$ cat src/rtl/sig_restoring_divider_if.sv
// Operand/result handshake bundle for the significand divider.
// The master drives operands and out_ready; the slave (divider) drives in_ready and results.
interface sig_restoring_divider_if #(
  parameter int WIDTH = 25
);
  logic             in_valid;
  logic             in_ready;
  logic [WIDTH-1:0] dividend;
  logic [WIDTH-1:0] divisor;
  logic             out_valid;
  logic             out_ready;
  logic [WIDTH-1:0] quotient;
  logic [WIDTH-1:0] remainder;
  logic             div_by_zero;

  modport master (
    output in_valid, dividend, divisor, out_ready,
    input  in_ready, out_valid, quotient, remainder, div_by_zero
  );

  modport slave (
    input  in_valid, dividend, divisor, out_ready,
    output in_ready, out_valid, quotient, remainder, div_by_zero
  );
endinterface

$ cat src/rtl/sig_restoring_divider.sv
// Unsigned restoring divider, one quotient bit per cycle; result WIDTH+1 cycles after accept (1 for /0).
// Accepts only in IDLE; result is held in DONE until out_ready, no operand queuing.
module sig_restoring_divider #(
  parameter int WIDTH = 25
) (
  input logic                  clk,
  input logic                  rst_n,
  sig_restoring_divider_if.slave bus
);
  localparam int CW = $clog2(WIDTH);

  typedef enum logic [1:0] {IDLE, RUN, DONE} state_t;

  state_t           state;
  state_t           state_nxt;
  logic [WIDTH-1:0] sreg;
  logic [WIDTH-1:0] dvsr;
  logic [WIDTH-1:0] rem;
  logic [CW-1:0]    cnt;
  logic [WIDTH-1:0] quot_q;
  logic [WIDTH-1:0] rem_q;
  logic             dbz_q;

  logic [WIDTH:0]   r_shift;
  logic [WIDTH:0]   trial;
  logic             q_bit;
  logic [WIDTH-1:0] rem_nxt;
  logic [WIDTH-1:0] sreg_nxt;

  assign bus.in_ready    = (state == IDLE);
  assign bus.out_valid   = (state == DONE);
  assign bus.quotient    = quot_q;
  assign bus.remainder   = rem_q;
  assign bus.div_by_zero = dbz_q;

  // rem < dvsr holds between iterations, so the trial's MSB is exactly the borrow.
  always_comb begin
    r_shift  = {rem, sreg[WIDTH-1]};
    trial    = r_shift - {1'b0, dvsr};
    q_bit    = ~trial[WIDTH];
    rem_nxt  = q_bit ? trial[WIDTH-1:0] : r_shift[WIDTH-1:0];
    sreg_nxt = {sreg[WIDTH-2:0], q_bit};
  end

  always_ff @(posedge clk or negedge rst_n) begin
    if (!rst_n) state <= IDLE;
    else        state <= state_nxt;
  end

  always_comb begin
    state_nxt = state;
    case (state)
      IDLE:    if (bus.in_valid) state_nxt = (bus.divisor == '0) ? DONE : RUN;
      RUN:     if (cnt == '0)    state_nxt = DONE;
      DONE:    if (bus.out_ready) state_nxt = IDLE;
      default: state_nxt = IDLE;
    endcase
  end

  always_ff @(posedge clk or negedge rst_n) begin
    if (!rst_n) begin
      sreg   <= '0;
      dvsr   <= '0;
      rem    <= '0;
      cnt    <= '0;
      quot_q <= '0;
      rem_q  <= '0;
      dbz_q  <= 1'b0;
    end else begin
      case (state)
        IDLE: begin
          if (bus.in_valid) begin
            if (bus.divisor != '0) begin
              sreg <= bus.dividend;
              dvsr <= bus.divisor;
              rem  <= '0;
              cnt  <= CW'(WIDTH - 1);
            end else begin
              quot_q <= '1;
              rem_q  <= bus.dividend;
              dbz_q  <= 1'b1;
            end
          end
        end
        RUN: begin
          sreg <= sreg_nxt;
          rem  <= rem_nxt;
          cnt  <= cnt - CW'(1);
          if (cnt == '0) begin
            quot_q <= sreg_nxt;
            rem_q  <= rem_nxt;
            dbz_q  <= 1'b0;
          end
        end
        default: ;
      endcase
    end
  end
endmodule

$ cat src/flat_wrapper.sv
// flat-port wrapper written by rule: the top's interface ports become plain ports
module sig_restoring_divider_flat 
#(
  parameter int WIDTH = 25
)
  (clk, rst_n, bus_in_valid, bus_dividend, bus_divisor, bus_out_ready, bus_in_ready, bus_out_valid, bus_quotient, bus_remainder, bus_div_by_zero);
  sig_restoring_divider_if #(.WIDTH(WIDTH)) bus_i ();
  input logic clk;
  input logic rst_n;
  input wire logic [$bits(bus_i.in_valid)-1:0] bus_in_valid;
  input wire logic [$bits(bus_i.dividend)-1:0] bus_dividend;
  input wire logic [$bits(bus_i.divisor)-1:0] bus_divisor;
  input wire logic [$bits(bus_i.out_ready)-1:0] bus_out_ready;
  output wire logic [$bits(bus_i.in_ready)-1:0] bus_in_ready;
  output wire logic [$bits(bus_i.out_valid)-1:0] bus_out_valid;
  output wire logic [$bits(bus_i.quotient)-1:0] bus_quotient;
  output wire logic [$bits(bus_i.remainder)-1:0] bus_remainder;
  output wire logic [$bits(bus_i.div_by_zero)-1:0] bus_div_by_zero;
  assign bus_i.in_valid = bus_in_valid;
  assign bus_i.dividend = bus_dividend;
  assign bus_i.divisor = bus_divisor;
  assign bus_i.out_ready = bus_out_ready;
  assign bus_in_ready = bus_i.in_ready;
  assign bus_out_valid = bus_i.out_valid;
  assign bus_quotient = bus_i.quotient;
  assign bus_remainder = bus_i.remainder;
  assign bus_div_by_zero = bus_i.div_by_zero;
  sig_restoring_divider #(.WIDTH(WIDTH)) u_core (.clk(clk), .rst_n(rst_n), .bus(bus_i));
endmodule
$ cat config.mk
export PLATFORM = asap7
export DESIGN_NAME = sig_restoring_divider_flat
export DESIGN_NICKNAME = d
export VERILOG_FILES = /design/src/rtl/sig_restoring_divider_if.sv /design/src/rtl/sig_restoring_divider.sv /design/src/flat_wrapper.sv
export SDC_FILE = /design/constraint.sdc
export NUM_CORES = 1
export LEC_CHECK = 0
export ABC_CLOCK_PERIOD_IN_PS = 530
export BUFFER_PORTS_ARGS = -buffer_cell BUFx4_ASAP7_75t_R
export CAP_MARGIN = 20
export CORE_ASPECT_RATIO = 0.8
export CORE_UTILIZATION = 40
export CORNER = BC
export DETAILED_ROUTE_END_ITERATION = 10
export GPL_TIMING_DRIVEN = 1
export MAX_ROUTING_LAYER = M5
export SYNTH_ARGS = -nofsm -noshare
export SYNTH_HDL_FRONTEND = slang
export SYNTH_SLANG_ARGS = --single-unit
$ cat constraint.sdc
# times in ps, capacitances in fF
create_clock -name clk -period 530 [get_ports clk]
set_input_delay 106 -clock clk [delete_from_list [all_inputs] [get_ports clk]]
set_output_delay 106 -clock clk [all_outputs]
set_load 2 [all_outputs]
* After elaboration in Yosys (flattened, before gate mapping)
Cells that the tools add are included.
** Word-level totals
- Flip-flop bits (word level) :: 133
- Input bits :: 54
- Output and inout bits :: 53
** Operators by class
- $add $sub $neg :: 2
- Eq/ne operators :: 7
- Muxes and demuxes :: 27
- Bitwise operators :: 1
- Reduce and logical (&&, ||, !) cells :: 9
** Operators with widths (number)
- 25-bit 2-to-1 mux :: 11
- 25-bit one-hot mux with 2 select lines :: 4
- 26-bit by 25-bit subtractor with 26-bit output :: 1
- 25-bit logical NOT :: 1
- 25-bit nonzero test :: 1
- 5-bit 2-to-1 mux :: 2
- 5-bit one-hot mux with 2 select lines :: 1
- 3-bit AND reduction :: 3
- 2-bit 2-to-1 mux :: 4
- 2-bit inequality test (second input constant) :: 3
- 2-bit one-hot mux with 3 select lines :: 1
- 5-bit logical NOT :: 1
- 5-bit by 1-bit subtractor with 5-bit output (second input constant) :: 1
- 2-bit by 1-bit inequality test with 1-bit output (second input constant) :: 2
- 4-bit AND reduction :: 1
- 1-bit 2-to-1 mux :: 3
- 2-bit by 1-bit == test with 1-bit output (second input constant) :: 1
- 2-bit == test (second input constant) :: 1
- 2-bit logical NOT :: 1
- 1-bit one-hot mux with 2 select lines :: 1
- 2-bit nonzero test :: 1
- 1-bit NOT :: 1

* Longest topological paths before layout
Gate-level depths: netlist of run 1.
- Depth in word-level cells :: 4
- Mapped depth :: 11

* Least setup slack after synthesis of run 1
OpenSTA, ideal clock, no wires.
- Path type :: in2reg
- Start :: input bus_divisor[1]
- End :: register u_core.sreg[10]
- Data arrival time :: 323.9 ps
- Required time :: 514.8 ps
- Setup slack :: 190.9 ps
- Stages on the path :: 9
- Buffers on the path :: 1
- Path through :: OR4x1 OR5x1 OR4x1 OR5x1 AO21x1 AND2x4 BUFx3 OA211x2 AOI21x1
** On the way
- Longest elaborated chain between the ends :: 3
** RTL lines
- from (decl) :: line flat_wrapper.sv:12 : input wire logic [$bits(bus_i.divisor)-1:0] bus_divisor;
- 25-bit nonzero test :: line sig_restoring_divider.sv:73 : if (bus.divisor != '0) begin
- 2-bit by 1-bit inequality test with 1-bit output (no line)
- 3-bit AND reduction (no line)
- to (signal assigned) :: line sig_restoring_divider.sv:74 : sreg <= bus.dividend;
- to (signal assigned) :: line sig_restoring_divider.sv:86 : sreg <= sreg_nxt;
- to (decl) :: line sig_restoring_divider.sv:16 : logic [WIDTH-1:0] sreg;
Every way passes these cells.
A chain may end at the register's enable or synchronous reset.

* Worst setup path in the final report of run 1
- Start :: register u_core.dvsr[19]
- End :: register u_core.rem_q[24], in the netlist u_core.bus.remainder[24]
** On the way
- Longest elaborated chain between the ends :: 4
** RTL lines
- from (decl) :: line sig_restoring_divider.sv:17 : logic [WIDTH-1:0] dvsr;
- from (signal assigned) :: line sig_restoring_divider.sv:75 : dvsr <= bus.divisor;
- 26-bit by 25-bit subtractor with 26-bit output :: line sig_restoring_divider.sv:39 : trial = r_shift - {1'b0, dvsr};
- 25-bit 2-to-1 mux :: line sig_restoring_divider.sv:41 : rem_nxt = q_bit ? trial[WIDTH-1:0] : r_shift[WIDTH-1:0];
- 25-bit 2-to-1 mux :: line sig_restoring_divider.sv:89 : if (cnt == '0) begin
- 25-bit one-hot mux with 2 select lines :: line sig_restoring_divider.sv:70 : case (state)
- to (signal assigned) :: line sig_restoring_divider.sv:80 : rem_q <= bus.dividend;
- to (signal assigned) :: line sig_restoring_divider.sv:91 : rem_q <= rem_nxt;
- to (decl) :: line sig_restoring_divider.sv:21 : logic [WIDTH-1:0] rem_q;
Every way passes these cells. The select of a mux whose other input is x is not followed.

==> Implementation_results.wiki, run 1 <==
{| class="wikitable"
! Metric !! Value
|-
| Outcome || finished clean
|-
| Ports placed on the boundary || 107
|-
| Type of the worst setup path || reg -> reg
|-
| Proportion of register bits with asynchronous set or reset after synthesis || 100.0%
|-
| M3 capacity usage during global routing || 18.58%
|-
| Cell Chain, Critical Path || XNOR2x1 > AND2x4 > NAND3x2 > AND4x1 > AO21x1 > AND3x2 > AOI21x1 > OR3x2 > AOI22x1
|-
| CTS tree || done
|-
| Half-perimeter wire length of the detailed placement result || 2.487 mm
|-
| Rows || 61
|-
| Final setup violation count || 0
|-
| FILL cells || 1823
|-
| Chip Width || 22.94 um
|-
| Type of the most critical hold path || reg -> reg
|-
| Maximum number of pins on one net before global-route repair || 102
|-
| Total routed wirelength || 3.405 mm
|-
| Sequential share of the synthesized area || 35.93%
|-
| Unrepaired setup endpoints after global routing || no
|-
| Number of instances in the synthesized netlist || 996
|-
| Top FF cell, synth || DFFASRHQNx1_ASAP7_75t_R
|-
| Via count of the first global-routing pass || 9184
|-
| Sort of element at the end of the critical path || flop
|-
| Wire per inst || 2.572 um
|-
| # H-tree levels || 4
|-
| Final WS setup || 126.6 ps
|-
| Core Box Area || 344.2 um2
|-
| Achievable clock frequency || 2479 MHz
|-
| TritonCTS buffer count || 17
|-
| Routed via count divided by cell count || 7.901
|-
| Hold Fails Final Rpt || 0
|-
| Clock period minus final worst setup slack || 403.4 ps
|-
| Clock tree root buffer cell || BUFx4_ASAP7_75t_R
|-
| Placement Setup Slack || 106.6 ps
|-
| Gpl congestion || 0.6171
|-
| Routed vias || 10.46k
|-
| Static leakage || 0.09294 uW
|-
| Clk slew on worst S/H paths || 13 ps
|-
| Initial standard-cell utilization of the core || 40.77%
|-
| Cell with the biggest individual delay on the critical path || DFFASRHQNx1_ASAP7_75t_R
|-
| Total power per unit cell area || 20440 nW/um2
|-
| M4 track demand over resource in global routing || 1.707%
|-
| Maximum fanout along the worst path || 16
|-
| Number of sinks handled by clock tree synthesis || 133
|-
| Number of maximum-capacitance constraint violations || 0
|-
| Hold_buf cts || 0
|-
| Register bit total from synthesis || 133
|-
| First-pass GRT wire length || 5.157 mm
|-
| Worst Hold Margin || 38.50 ps
|-
| Arrival time reported for the critical path endpoint || 449 ps
|-
| Number of design rule violations left after detail routing || 0
|-
| GR M2 Demand/Resource || 24.06%
|-
| GRT busiest layer || M2
|-
| Worst skew pair latency || 63 ps
|-
| Period Utilization, post-route || 76.11%
|-
| Setup skew after layout || 4.806 ps
|-
| Post-route setup TNS || 0 ps
|-
| Count of buffers added by post-CTS timing repair for setup || 0
|-
| Vertical die dimension || 18.75 um
|-
| Count of buffers from port buffering || 106
|-
| Global-route congestion overflow total || 0
|-
| Share of cells above drive strength 1 || 33.61%
|-
| Total number of yosys warnings || 1
|-
| Maximum vdd drop || 5.383 mV
|-
| Worst Tran Pin Value || 229.6 ps
|-
| Router iterations before antenna repair || 4
|-
| Number of distinct library cells after synthesis || 52
|-
| Number of gates resized after CTS || 0
|-
| Detailed router's first-iteration violation count || 306
|-
| Largest stage delay, worst path || 65 ps
|-
| Crit path required time || 576 ps
|-
| Net count of the finished layout || 1244
|-
| Kind of start point of the critical path || flop
|-
| Sum of internal, switching and leakage power || 3280 uW
|-
| Diodes inserted || 0
|-
| Mapped cell area || 140.3 um2
|-
| Floorplan die area || 430.2 um2
|-
| Fin. max-slew vios || 0
|-
| Area grow syn2layout || 14.39%
|-
| Worst rel slew slack || 28.26%
|-
| Global-route usage over all layers || 12.36%
|-
| Number of routed nets with antenna violations || 0
|-
| Buffers from clock root to sink, at most || 2
|-
| Synthesized area per cell || 0.1409 um2
|-
| Highest-count cells in the layout ignoring fill and taps || DFFASRHQNx1_ASAP7_75t_R (133), TIEHIx1_ASAP7_75t_R (133), BUFx4_ASAP7_75t_R (107)
|}
-- metrics by stage --
stage                     cell area [um2]  util [%]  std cells
final                               160.5     46.63       1324
after global placement              154.9     45.00       1291
after floorplan                     146.1         -       1128
after detailed placement            155.0     45.05       1292
after global routing                160.5     46.63       1324
after CTS                           160.5     46.63       1324
-- area by class of cell --
class / instances / area (um2) / area share (%)
Clock buffer: 21 / 3.980 / 2.480
Clock inverter: 11 / 1.487 / 0.9265
Inverter: 107 / 4.709 / 2.934
Multi-Input combinational cell: 683 / 78.79 / 49.09
Sequential cell: 133 / 50.42 / 31.41
Tap cell: 122 / 3.558 / 2.216
Tie cell: 133 / 5.817 / 3.624
Timing Repair Buffer: 114 / 11.75 / 7.321
-- layer usage --
metal	vias to the layer above	part of all wire (%)	routed length, um
M6	0	0	0
M5	0	2.5	86
M7	-	0	0
M4	103	6.8	230
M3	604	49	1653
M1	3771	-	-
M2	5983	42	1434
-- worst max-delay path: cells and delay by family (launching register included) --
kind | cells | cell delay, ps
xor gates and xnor gates | 1 | 31
DFF | 1 | 65
and+or+nand+nor | 5 | 159
AOI/OAI and AO/OA | 3 | 119
-- final timing paths --
| check | from | endpoint | slack, ps | cells after the start |
|---|---|---|---|---|
| max | u_core.dvsr[19]$_DFFE_PN0P_ | u_core.bus.remainder[24]$_DFFE_PN0P_ | 127 | 9 |
| min | u_core.bus.quotient[6]$_DFFE_PN0P_ | u_core.bus.quotient[6]$_DFFE_PN0P_ | 39 | 1 |
| max reg2reg | u_core.dvsr[19]$_DFFE_PN0P_ | u_core.bus.remainder[24]$_DFFE_PN0P_ | 127 | 9 |
| min reg2reg | u_core.bus.quotient[6]$_DFFE_PN0P_ | u_core.bus.quotient[6]$_DFFE_PN0P_ | 39 | 1 |
| max in group asynchronous | rst_n | u_core.bus.remainder[9]$_DFFE_PN0P_ | 343 | 2 |
| min in group asynchronous | rst_n | u_core.dvsr[4]$_DFFE_PN0P_ | 66 | 1 |
-- kinds of logic after synthesis --
kind of cell | share of synthesized area (%)
AND/OR/NAND/NOR | 20.71
AO/OA/AOI/OAI | 29.97
other | 0.03117
adder cells (fa/ha/maj) | 0.8936
XOR/XNOR | 4.541
buffers and inverters | 7.928
flip-flops | 35.93
-- state kept, by name (all words and copies together) (netlist names) --
| signal | cells |
|---|---|
| u_core.bus.div_by_zero | 1 |
| u_core.bus.remainder | 25 |
| u_core.state | 2 |
| u_core.rem | 25 |
| u_core.cnt | 5 |
| u_core.dvsr | 25 |
| u_core.bus.quotient | 25 |
| u_core.sreg | 25 |
-- cells in the mapped netlist, types with 10 or more instances --
cell type | count | share of area (%)
DFFASRHQNx1_ASAP7_75t_R | 133 | 36
INVx1_ASAP7_75t_R | 106 | 3.3
NAND2x1_ASAP7_75t_R | 64 | 4.0
AND2x2_ASAP7_75t_R | 60 | 3.7
AO21x1_ASAP7_75t_R | 59 | 3.7
AND3x1_ASAP7_75t_R | 55 | 3.4
OA211x2_ASAP7_75t_R | 49 | 4.1
AOI22x1_ASAP7_75t_R | 43 | 4.5
OR3x1_ASAP7_75t_R | 43 | 2.7
BUFx2_ASAP7_75t_R | 38 | 2.0
AOI21x1_ASAP7_75t_R | 34 | 2.8
OA21x2_ASAP7_75t_R | 31 | 2.3
XNOR2x2_ASAP7_75t_R | 30 | 3.4
NOR2x1_ASAP7_75t_R | 25 | 1.6
BUFx3_ASAP7_75t_R | 24 | 1.5
OAI21x1_ASAP7_75t_R | 24 | 2.0
OA31x2_ASAP7_75t_R | 18 | 2.8
AO221x1_ASAP7_75t_R | 17 | 1.8
AO31x2_ASAP7_75t_R | 14 | 2.3
OR4x1_ASAP7_75t_R | 12 | 0.87
OR2x2_ASAP7_75t_R | 11 | 0.69
AO22x1_ASAP7_75t_R | 10 | 0.94
-- where the power goes --
group	internal [uW]	total (uW)	leakage [uW]	switching (uW)
clock network	223	401	0.00458	178
registers	613	842	0.0159	228
logic	957	2040	0.0725	1080
(Power assumes the default switching activity.)
==> inputs of run 2 (changes only) <==
- ABC_CLOCK_PERIOD_IN_PS: 530 -> 420
- clock period: 530 -> 420 ps (I/O delays scaled with it)
==> run 2 against run 1 <==
Net effect:
- via count shrank 2.0%
- cell count grew 0.60%
- sequential power grew 26%
- clock power grew 25%
- maximum frequency grew 15%
- count of clock-buffer cells in the layout grew 2
- sequential cell count is the same
- sequential share of layout area shrank 0.077 points
- clock skew grew 1.1 ps
- design area grew 0.25%
==> Implementation_results.wiki, run 2 (synthesis gave the netlist of run 1 again) <==
{| class="wikitable"
! Metric !! Value
|-
| Initial standard-cell utilization of the core || 40.77%
|-
| Clk slew on worst S/H paths || 12 ps
|-
| M2 Wirelength || 1.411 mm
|-
| Reg-to-reg setup timing slack || 69 ps
|-
| Number of routed nets with antenna violations || 0
|-
| Type of the most critical hold path || in -> async
|-
| Kind of start point of the critical path || flop
|-
| Highest-count cells in the layout ignoring fill and taps || DFFASRHQNx1_ASAP7_75t_R (133), TIEHIx1_ASAP7_75t_R (133), BUFx4_ASAP7_75t_R (107)
|-
| Routed via count divided by cell count || 7.697
|-
| Count of buffers added by post-CTS timing repair for setup || 0
|-
| Global-route usage over all layers || 12.32%
|-
| Chip Width || 22.94 um
|-
| Arrival time reported for the critical path endpoint || 397 ps
|-
| Hold Fails Final Rpt || 0
|-
| Router iterations before antenna repair || 4
|-
| Maximum number of pins on one net before global-route repair || 102
|-
| Core Box Area || 344.2 um2
|-
| Detailed router's first-iteration violation count || 255
|-
| Final setup violation count || 0
|-
| Number of maximum-capacitance constraint violations || 0
|-
| Ports placed on the boundary || 107
|-
| Count of buffers from port buffering || 106
|-
| Reg-to-reg critical path startpoint || u_core.dvsr[19]$_DFFE_PN0P_
|-
| Half-perimeter wire length of the detailed placement result || 2.555 mm
|-
| Reg2reg end || u_core.rem[24]$_DFFE_PN0P_
|-
| Worst skew pair latency || 64 ps
|-
| Sort of element at the end of the critical path || flop
|-
| Global-route congestion overflow total || 0
|-
| Vertical die dimension || 18.75 um
|-
| Hold_buf cts || 0
|-
| Via count of the first global-routing pass || 9195
|-
| Maximum fanout along the worst path || 16
|-
| Floorplan die area || 430.2 um2
|-
| Post-route setup TNS || 0 ps
|-
| Type of the worst setup path || reg -> reg
|-
| Buffers from clock root to sink, at most || 2
|-
| Setup skew after layout || 5.880 ps
|-
| Depth of the most critical reg-to-reg path || 9
|-
| TritonCTS buffer count || 17
|-
| Worst rel slew slack || 57.89%
|-
| Crit path required time || 465 ps
|-
| CTS tree || done
|-
| Share of cells above drive strength 1 || 34.05%
|-
| M3 Routed Length || 1.630 mm
|-
| Number of gates resized after CTS || 0
|-
| Period Utilization, post-route || 83.64%
|-
| Switching power share of the total || 44.64%
|-
| Power share of the clock group || 12.1%
|-
| Outcome || finished clean
|-
| Wire per inst || 2.523 um
|-
| # H-tree levels || 4
|-
| FILL cells || 1824
|-
| Total routed wirelength || 3.360 mm
|-
| Worst Tran Pin Value || 134.8 ps
|-
| Achievable clock frequency || 2847 MHz
|-
| Rows || 61
|-
| Total area of multi-input combinational cells || 78.79 um2
|-
| Area grow syn2layout || 14.67%
|-
| Net count of the finished layout || 1255
|-
| Sequential cell fraction of total power || 25.5%
|-
| Maximum vdd drop || 6.716 mV
|-
| Share of total power in combinational logic || 62.4%
|-
| Gpl congestion || 0.6235
|-
| Number of design rule violations left after detail routing || 0
|-
| Total power per unit cell area || 25750 nW/um2
|-
| Static leakage || 0.09389 uW
|-
| Diodes inserted || 0
|-
| Footprint of the flip-flops and latches || 50.42 um2
|-
| Cell-internal power || 2294 uW
|-
| Amount of wire on M4 after detailed routing || 227 um
|-
| Clock period minus final worst setup slack || 351.3 ps
|-
| Unrepaired setup endpoints after global routing || no
|-
| Sw Pwr || 1850 uW
|-
| Sum of internal, switching and leakage power || 4144 uW
|-
| Routed vias || 10.25k
|-
| First-pass GRT wire length || 5.151 mm
|-
| Number of sinks handled by clock tree synthesis || 133
|-
| Fin. max-slew vios || 0
|-
| Clock tree root buffer cell || BUFx4_ASAP7_75t_R
|}
==> run 2: critical path, stage by stage, from the launching register on <==
cell and delay [ps]:
DFFASRHQNx1_ASAP7_75t_R 65, XNOR2x1_ASAP7_75t_R 31, AND2x4_ASAP7_75t_R 23, NAND3x2_ASAP7_75t_R 13
AND4x1_ASAP7_75t_R 28, AO21x1_ASAP7_75t_R 20, AND3x2_ASAP7_75t_R 41, AOI21x1_ASAP7_75t_R 47
OR3x2_ASAP7_75t_R 46, NAND3x1_ASAP7_75t_R 12
==> run 2: metal layers <==
| layer | vias up | share of wire, % | global-route usage, % |
|---|---|---|---|
| M7 | - | 0 | - |
| M6 | 0 | 0 | - |
| M5 | 0 | 2.7 | 2.062 |
| M4 | 92 | 6.8 | 1.885 |
| M3 | 514 | 49 | 18.74 |
| M2 | 5856 | 42 | 23.45 |
| M1 | 3790 | - | - |
==> run 2: final cells by class <==
cell class	instances	area share (%)
tap	122	2.211
inverter	107	2.927
clock buffer	23	2.755
tie	133	3.615
multi-input combinational	683	48.97
timing repair buffer	125	7.865
sequential	133	31.33
clock inverter	6	0.3262
==> run 2: metrics by stage <==
stage / util [%] / instances / instance area [um2] / hold WS [ps] / setup WS (ps)
2_1_floorplan: - / 1128 / 146.1 / 37.12 / 102.9
6_report: 46.75 / 1332 / 160.9 / 38.10 / 68.71
5_1_grt: 46.75 / 1332 / 160.9 / 34.48 / 61.15
4_1_cts: 46.75 / 1332 / 160.9 / 37.50 / 73.79
3_3_place_gp: 45.31 / 1303 / 155.9 / 38.51 / 47.13
3_5_place_dp: 45.31 / 1303 / 155.9 / 38.38 / 44.54
==> run 2: power groups by stage <==
stage | clock network (uW) | registers [uW] | logic, uW
6_report | 503 | 1060 | 2590
4_1_cts | 508 | 1060 | 2580
3_3_place_gp | 0 | 1070 | 2570
3_5_place_dp | 0 | 1070 | 2580
2_1_floorplan | 0 | 958 | 2360
5_1_grt | 524 | 1070 | 2700
==> run 2: worst max path at each step <==
| stage | slack (ps) | cells after the start | endpoint | start |
|---|---|---|---|---|
| after floorplan | 103 | 9 | u_core.sreg[10]$_DFFE_PN0P_ | bus_divisor[1] |
| after global placement | 47 | 10 | u_core.cnt[2]$_DFFE_PN0P_ | bus_divisor[1] |
| after detailed placement | 45 | 10 | u_core.cnt[2]$_DFFE_PN0P_ | bus_divisor[1] |
| after CTS | 74 | 9 | u_core.bus.remainder[24]$_DFFE_PN0P_ | u_core.rem[5]$_DFFE_PN0P_ |
| after global routing | 61 | 9 | u_core.rem[24]$_DFFE_PN0P_ | u_core.dvsr[19]$_DFFE_PN0P_ |
| final | 69 | 9 | u_core.rem[24]$_DFFE_PN0P_ | u_core.dvsr[19]$_DFFE_PN0P_ |
==> inputs of run 3 (changes only) <==
- ABC_AREA: default -> 1
- ABC_CLOCK_PERIOD_IN_PS: 420 -> 300
- clock period: 420 -> 300 ps (I/O delays scaled with it)
==> run 3 against run 2 <==
Net effect:
- clock power increased by 42%
- cell count up 5.3%
- critical endpoint is now u_core.bus.remainder[7]$_DFFE_PN0P_
- core utilization grew 1.5 points
- power is 41% higher
- highest routed layer unchanged
- design area decreased by 1.3%
- synthesized area fell by 5.3%
- maximum frequency up 23%
==> Implementation_results.wiki, run 3 <==
{| class="wikitable"
! Metric !! Value
|-
| Outcome || finished clean
|-
| Period Utilization, post-route || 95.11%
|-
| Setup skew after layout || 4.557 ps
|-
| Router iterations before antenna repair || 3
|-
| Type of the worst setup path || reg -> reg
|-
| Sum of internal, switching and leakage power || 5862 uW
|-
| Clock period minus final worst setup slack || 285.3 ps
|-
| Hold_buf cts || 0
|-
| Chip Width || 22.38 um
|-
| Placement Setup Slack || 21.78 ps
|-
| Critical path launch point || u_core.rem[10]$_DFFE_PN0P_
|-
| Routed vias || 9093
|-
| Number of distinct library cells after synthesis || 29
|-
| Routed via count divided by cell count || 6.486
|-
| Number of maximum-capacitance constraint violations || 0
|-
| Total number of yosys warnings || 1
|-
| Leading cell type in the layout, fill and taps excluded || NOR2x1_ASAP7_75t_R
|-
| Vertical die dimension || 18.31 um
|-
| Wire per inst || 2.058 um
|-
| Share of cells above drive strength 1 || 26.13%
|-
| Crit path required time || 347 ps
|-
| Reg-to-reg setup timing slack || 15 ps
|-
| Worst rel slew slack || 45.75%
|-
| Highest-count cells in the layout ignoring fill and taps || NOR2x1_ASAP7_75t_R (202), INVx1_ASAP7_75t_R (152), DFFASRHQNx1_ASAP7_75t_R (133), TIEHIx1_ASAP7_75t_R (133), BUFx4_ASAP7_75t_R (107)
|-
| Proportion of register bits with asynchronous set or reset after synthesis || 100.0%
|-
| Unrepaired setup endpoints after global routing || no
|-
| Worst Tran Pin Value || 173.6 ps
|-
| Number of routed nets with antenna violations || 0
|-
| Cell with the most instances after synthesis || NOR2x1_ASAP7_75t_R
|-
| Finished Core Util || 48.27%
|-
| Top FF cell, synth || DFFASRHQNx1_ASAP7_75t_R
|-
| Sequential share of the synthesized area || 37.92%
|-
| Critical path depth || 12
|-
| Clk slew on worst S/H paths || 15 ps
|-
| Amount of wire on M4 after detailed routing || 189 um
|-
| M3 Routed Length || 1.373 mm
|-
| Reg2reg end || u_core.bus.remainder[7]$_DFFE_PN0P_
|-
| Number of instances in the synthesized netlist || 1014
|-
| Number of gates resized after CTS || 0
|-
| Core Box Area || 328.9 um2
|-
| Final setup violation count || 0
|-
| Arrival time reported for the critical path endpoint || 332 ps
|-
| Mapped cell area || 132.9 um2
|-
| Area grow syn2layout || 19.42%
|-
| CTS tree || done
|-
| Final WS setup || 14.68 ps
|-
| Half-perimeter wire length of the detailed placement result || 2.292 mm
|-
| Maximum fanout along the worst path || 12
|-
| Share of the synthesized area in the top cell type || 37.92%
|-
| Cell Chain, Critical Path || XOR2x2 > NOR2x2 > NAND2x1 > NOR2x2 > NAND2x2 > AOI21x1 > NOR3x1 > OAI21x1 > BUFx3 > NOR2x1 > NOR2x1 > AOI21x1
|-
| Reg-to-reg critical path startpoint || u_core.rem[10]$_DFFE_PN0P_
|-
| Cell taking the most area after synthesis || DFFASRHQNx1_ASAP7_75t_R
|-
| First-pass GRT wire length || 4.545 mm
|-
| Depth of the most critical reg-to-reg path || 12
|-
| Count of buffers added by post-CTS timing repair for setup || 0
|-
| Detailed router's first-iteration violation count || 126
|-
| Top post-synthesis cells by count || NOR2x1_ASAP7_75t_R (202), INVx1_ASAP7_75t_R (152), DFFASRHQNx1_ASAP7_75t_R (133), AO21x1_ASAP7_75t_R (84), AOI21x1_ASAP7_75t_R (75)
|-
| Ports placed on the boundary || 107
|-
| Number of sinks handled by clock tree synthesis || 133
|-
| Gpl congestion || 0.6203
|-
| Buffers from clock root to sink, at most || 2
|-
| Kind of start point of the critical path || flop
|-
| Total routed wirelength || 2.886 mm
|-
| Clock tree root buffer cell || BUFx4_ASAP7_75t_R
|-
| Worst skew pair latency || 63 ps
|-
| Cell with the biggest individual delay on the critical path || DFFASRHQNx1_ASAP7_75t_R
|-
| Top cell family by delay on the critical path || simple AND/OR/NAND/NOR gates
|-
| Floorplan die area || 409.7 um2
|-
| Largest stage delay, worst path || 59 ps
|-
| Global-route usage over all layers || 11.33%
|-
| Register bit total from synthesis || 133
|-
| Capturing instance or port of the critical path || u_core.bus.remainder[7]$_DFFE_PN0P_
|-
| # H-tree levels || 4
|-
| Maximum number of pins on one net before global-route repair || 64
|-
| Post-route setup TNS || 0 ps
|-
| Sort of element at the end of the critical path || flop
|-
| Initial standard-cell utilization of the core || 40.42%
|-
| Total power per unit cell area || 36920 nW/um2
|-
| Diodes inserted || 0
|-
| Net count of the finished layout || 1324
|-
| Maximum vdd drop || 10.63 mV
|-
| Static leakage || 0.08527 uW
|-
| Fin. max-slew vios || 0
|-
| Achievable clock frequency || 3505 MHz
|-
| Rows || 60
|-
| Number of design rule violations left after detail routing || 0
|-
| M2 Wirelength || 1.248 mm
|-
| Hold Fails Final Rpt || 0
|-
| Via count of the first global-routing pass || 8452
|-
| Biggest area contributors in the synthesized netlist || DFFASRHQNx1_ASAP7_75t_R (38%), NOR2x1_ASAP7_75t_R (13%), AOI21x1_ASAP7_75t_R (6.6%)
|-
| Global-route congestion overflow total || 0
|-
| Count of buffers from port buffering || 106
|-
| TritonCTS buffer count || 17
|-
| Synthesized area per cell || 0.1311 um2
|-
| Count of buffering cells on the critical path with inverters included || 1
|-
| Type of the most critical hold path || in -> async
|}
## run 3: worst reg2reg max path, delay by kind of cell (launching register included)
family	cells	stage delay (ps)
AO/OA/AOI/OAI	3	35
flip-flops	1	59
buffers and inverters	1	27
XOR/XNOR	1	39
AND/OR/NAND/NOR	7	109
## run 3: routing by layer
metal | vias to the layer above | part of all wire (%) | track usage (%)
M7 | - | 0 | -
M6 | 0 | 0 | -
M5 | 0 | 2.5 | 1.842
M4 | 86 | 6.5 | 2.321
M3 | 398 | 48 | 16.71
M2 | 5078 | 43 | 21.74
M1 | 3531 | - | -
## run 3: where the power goes
part	total, uW	switching (uW)	internal (uW)	leakage [uW]
logic	3730	2080	1640	0.0651
clock network	716	315	401	0.00467
registers	1420	310	1110	0.0155
total	5860	2710	3150	0.0853
## run 3: worst min-delay path by stage
stage,cells after the start,slack [ps],startpoint,to
6_report,1,7,rst_n,u_core.bus.quotient[6]$_DFFE_PN0P_
4_1_cts,2,13,bus_divisor[4],u_core.dvsr[4]$_DFFE_PN0P_
3_3_place_gp,1,38,u_core.cnt[3]$_DFFE_PN0P_,u_core.cnt[3]$_DFFE_PN0P_
3_5_place_dp,1,38,u_core.cnt[3]$_DFFE_PN0P_,u_core.cnt[3]$_DFFE_PN0P_
5_1_grt,1,7,rst_n,u_core.bus.quotient[6]$_DFFE_PN0P_
2_1_floorplan,1,37,u_core.cnt[3]$_DFFE_PN0P_,u_core.cnt[3]$_DFFE_PN0P_
## run 3: kinds of logic (layout without fill, tap and decap cells)
family / Yosys count / in the layout / share of synthesized area [%]
and+or+nand+nor: 368 / 368 / 25.89
AOI/OAI and AO/OA: 256 / 256 / 21.17
buffers and inverters: 202 / 338 / 8.434
DFF: 133 / 133 / 37.92
xor gates and xnor gates: 53 / 53 / 6.394
adders and majority gates: 1 / 1 / 0.1535
other: 1 / 133 / 0.03290
## run 3: cell type report
type,count,area [um2]
sequential,133,50.42
timing repair buffer,153,15.45
clock buffer,20,4.010
tap,120,3.499
tie,133,5.817
multi-input combinational,678,71.33
inverter,153,6.707
clock inverter,12,1.531
fill,1781,170.2
## run 3: stage by stage
step | cell area [um2] | hold WS, ps | std cells
CTS | 158.8 | 12.55 | 1402
floorplan | 138.7 | 36.65 | 1146
detailed placement | 153.2 | 38.13 | 1370
global route | 158.8 | 6.772 | 1402
finish | 158.8 | 7.340 | 1402
global placement | 153.2 | 37.72 | 1370
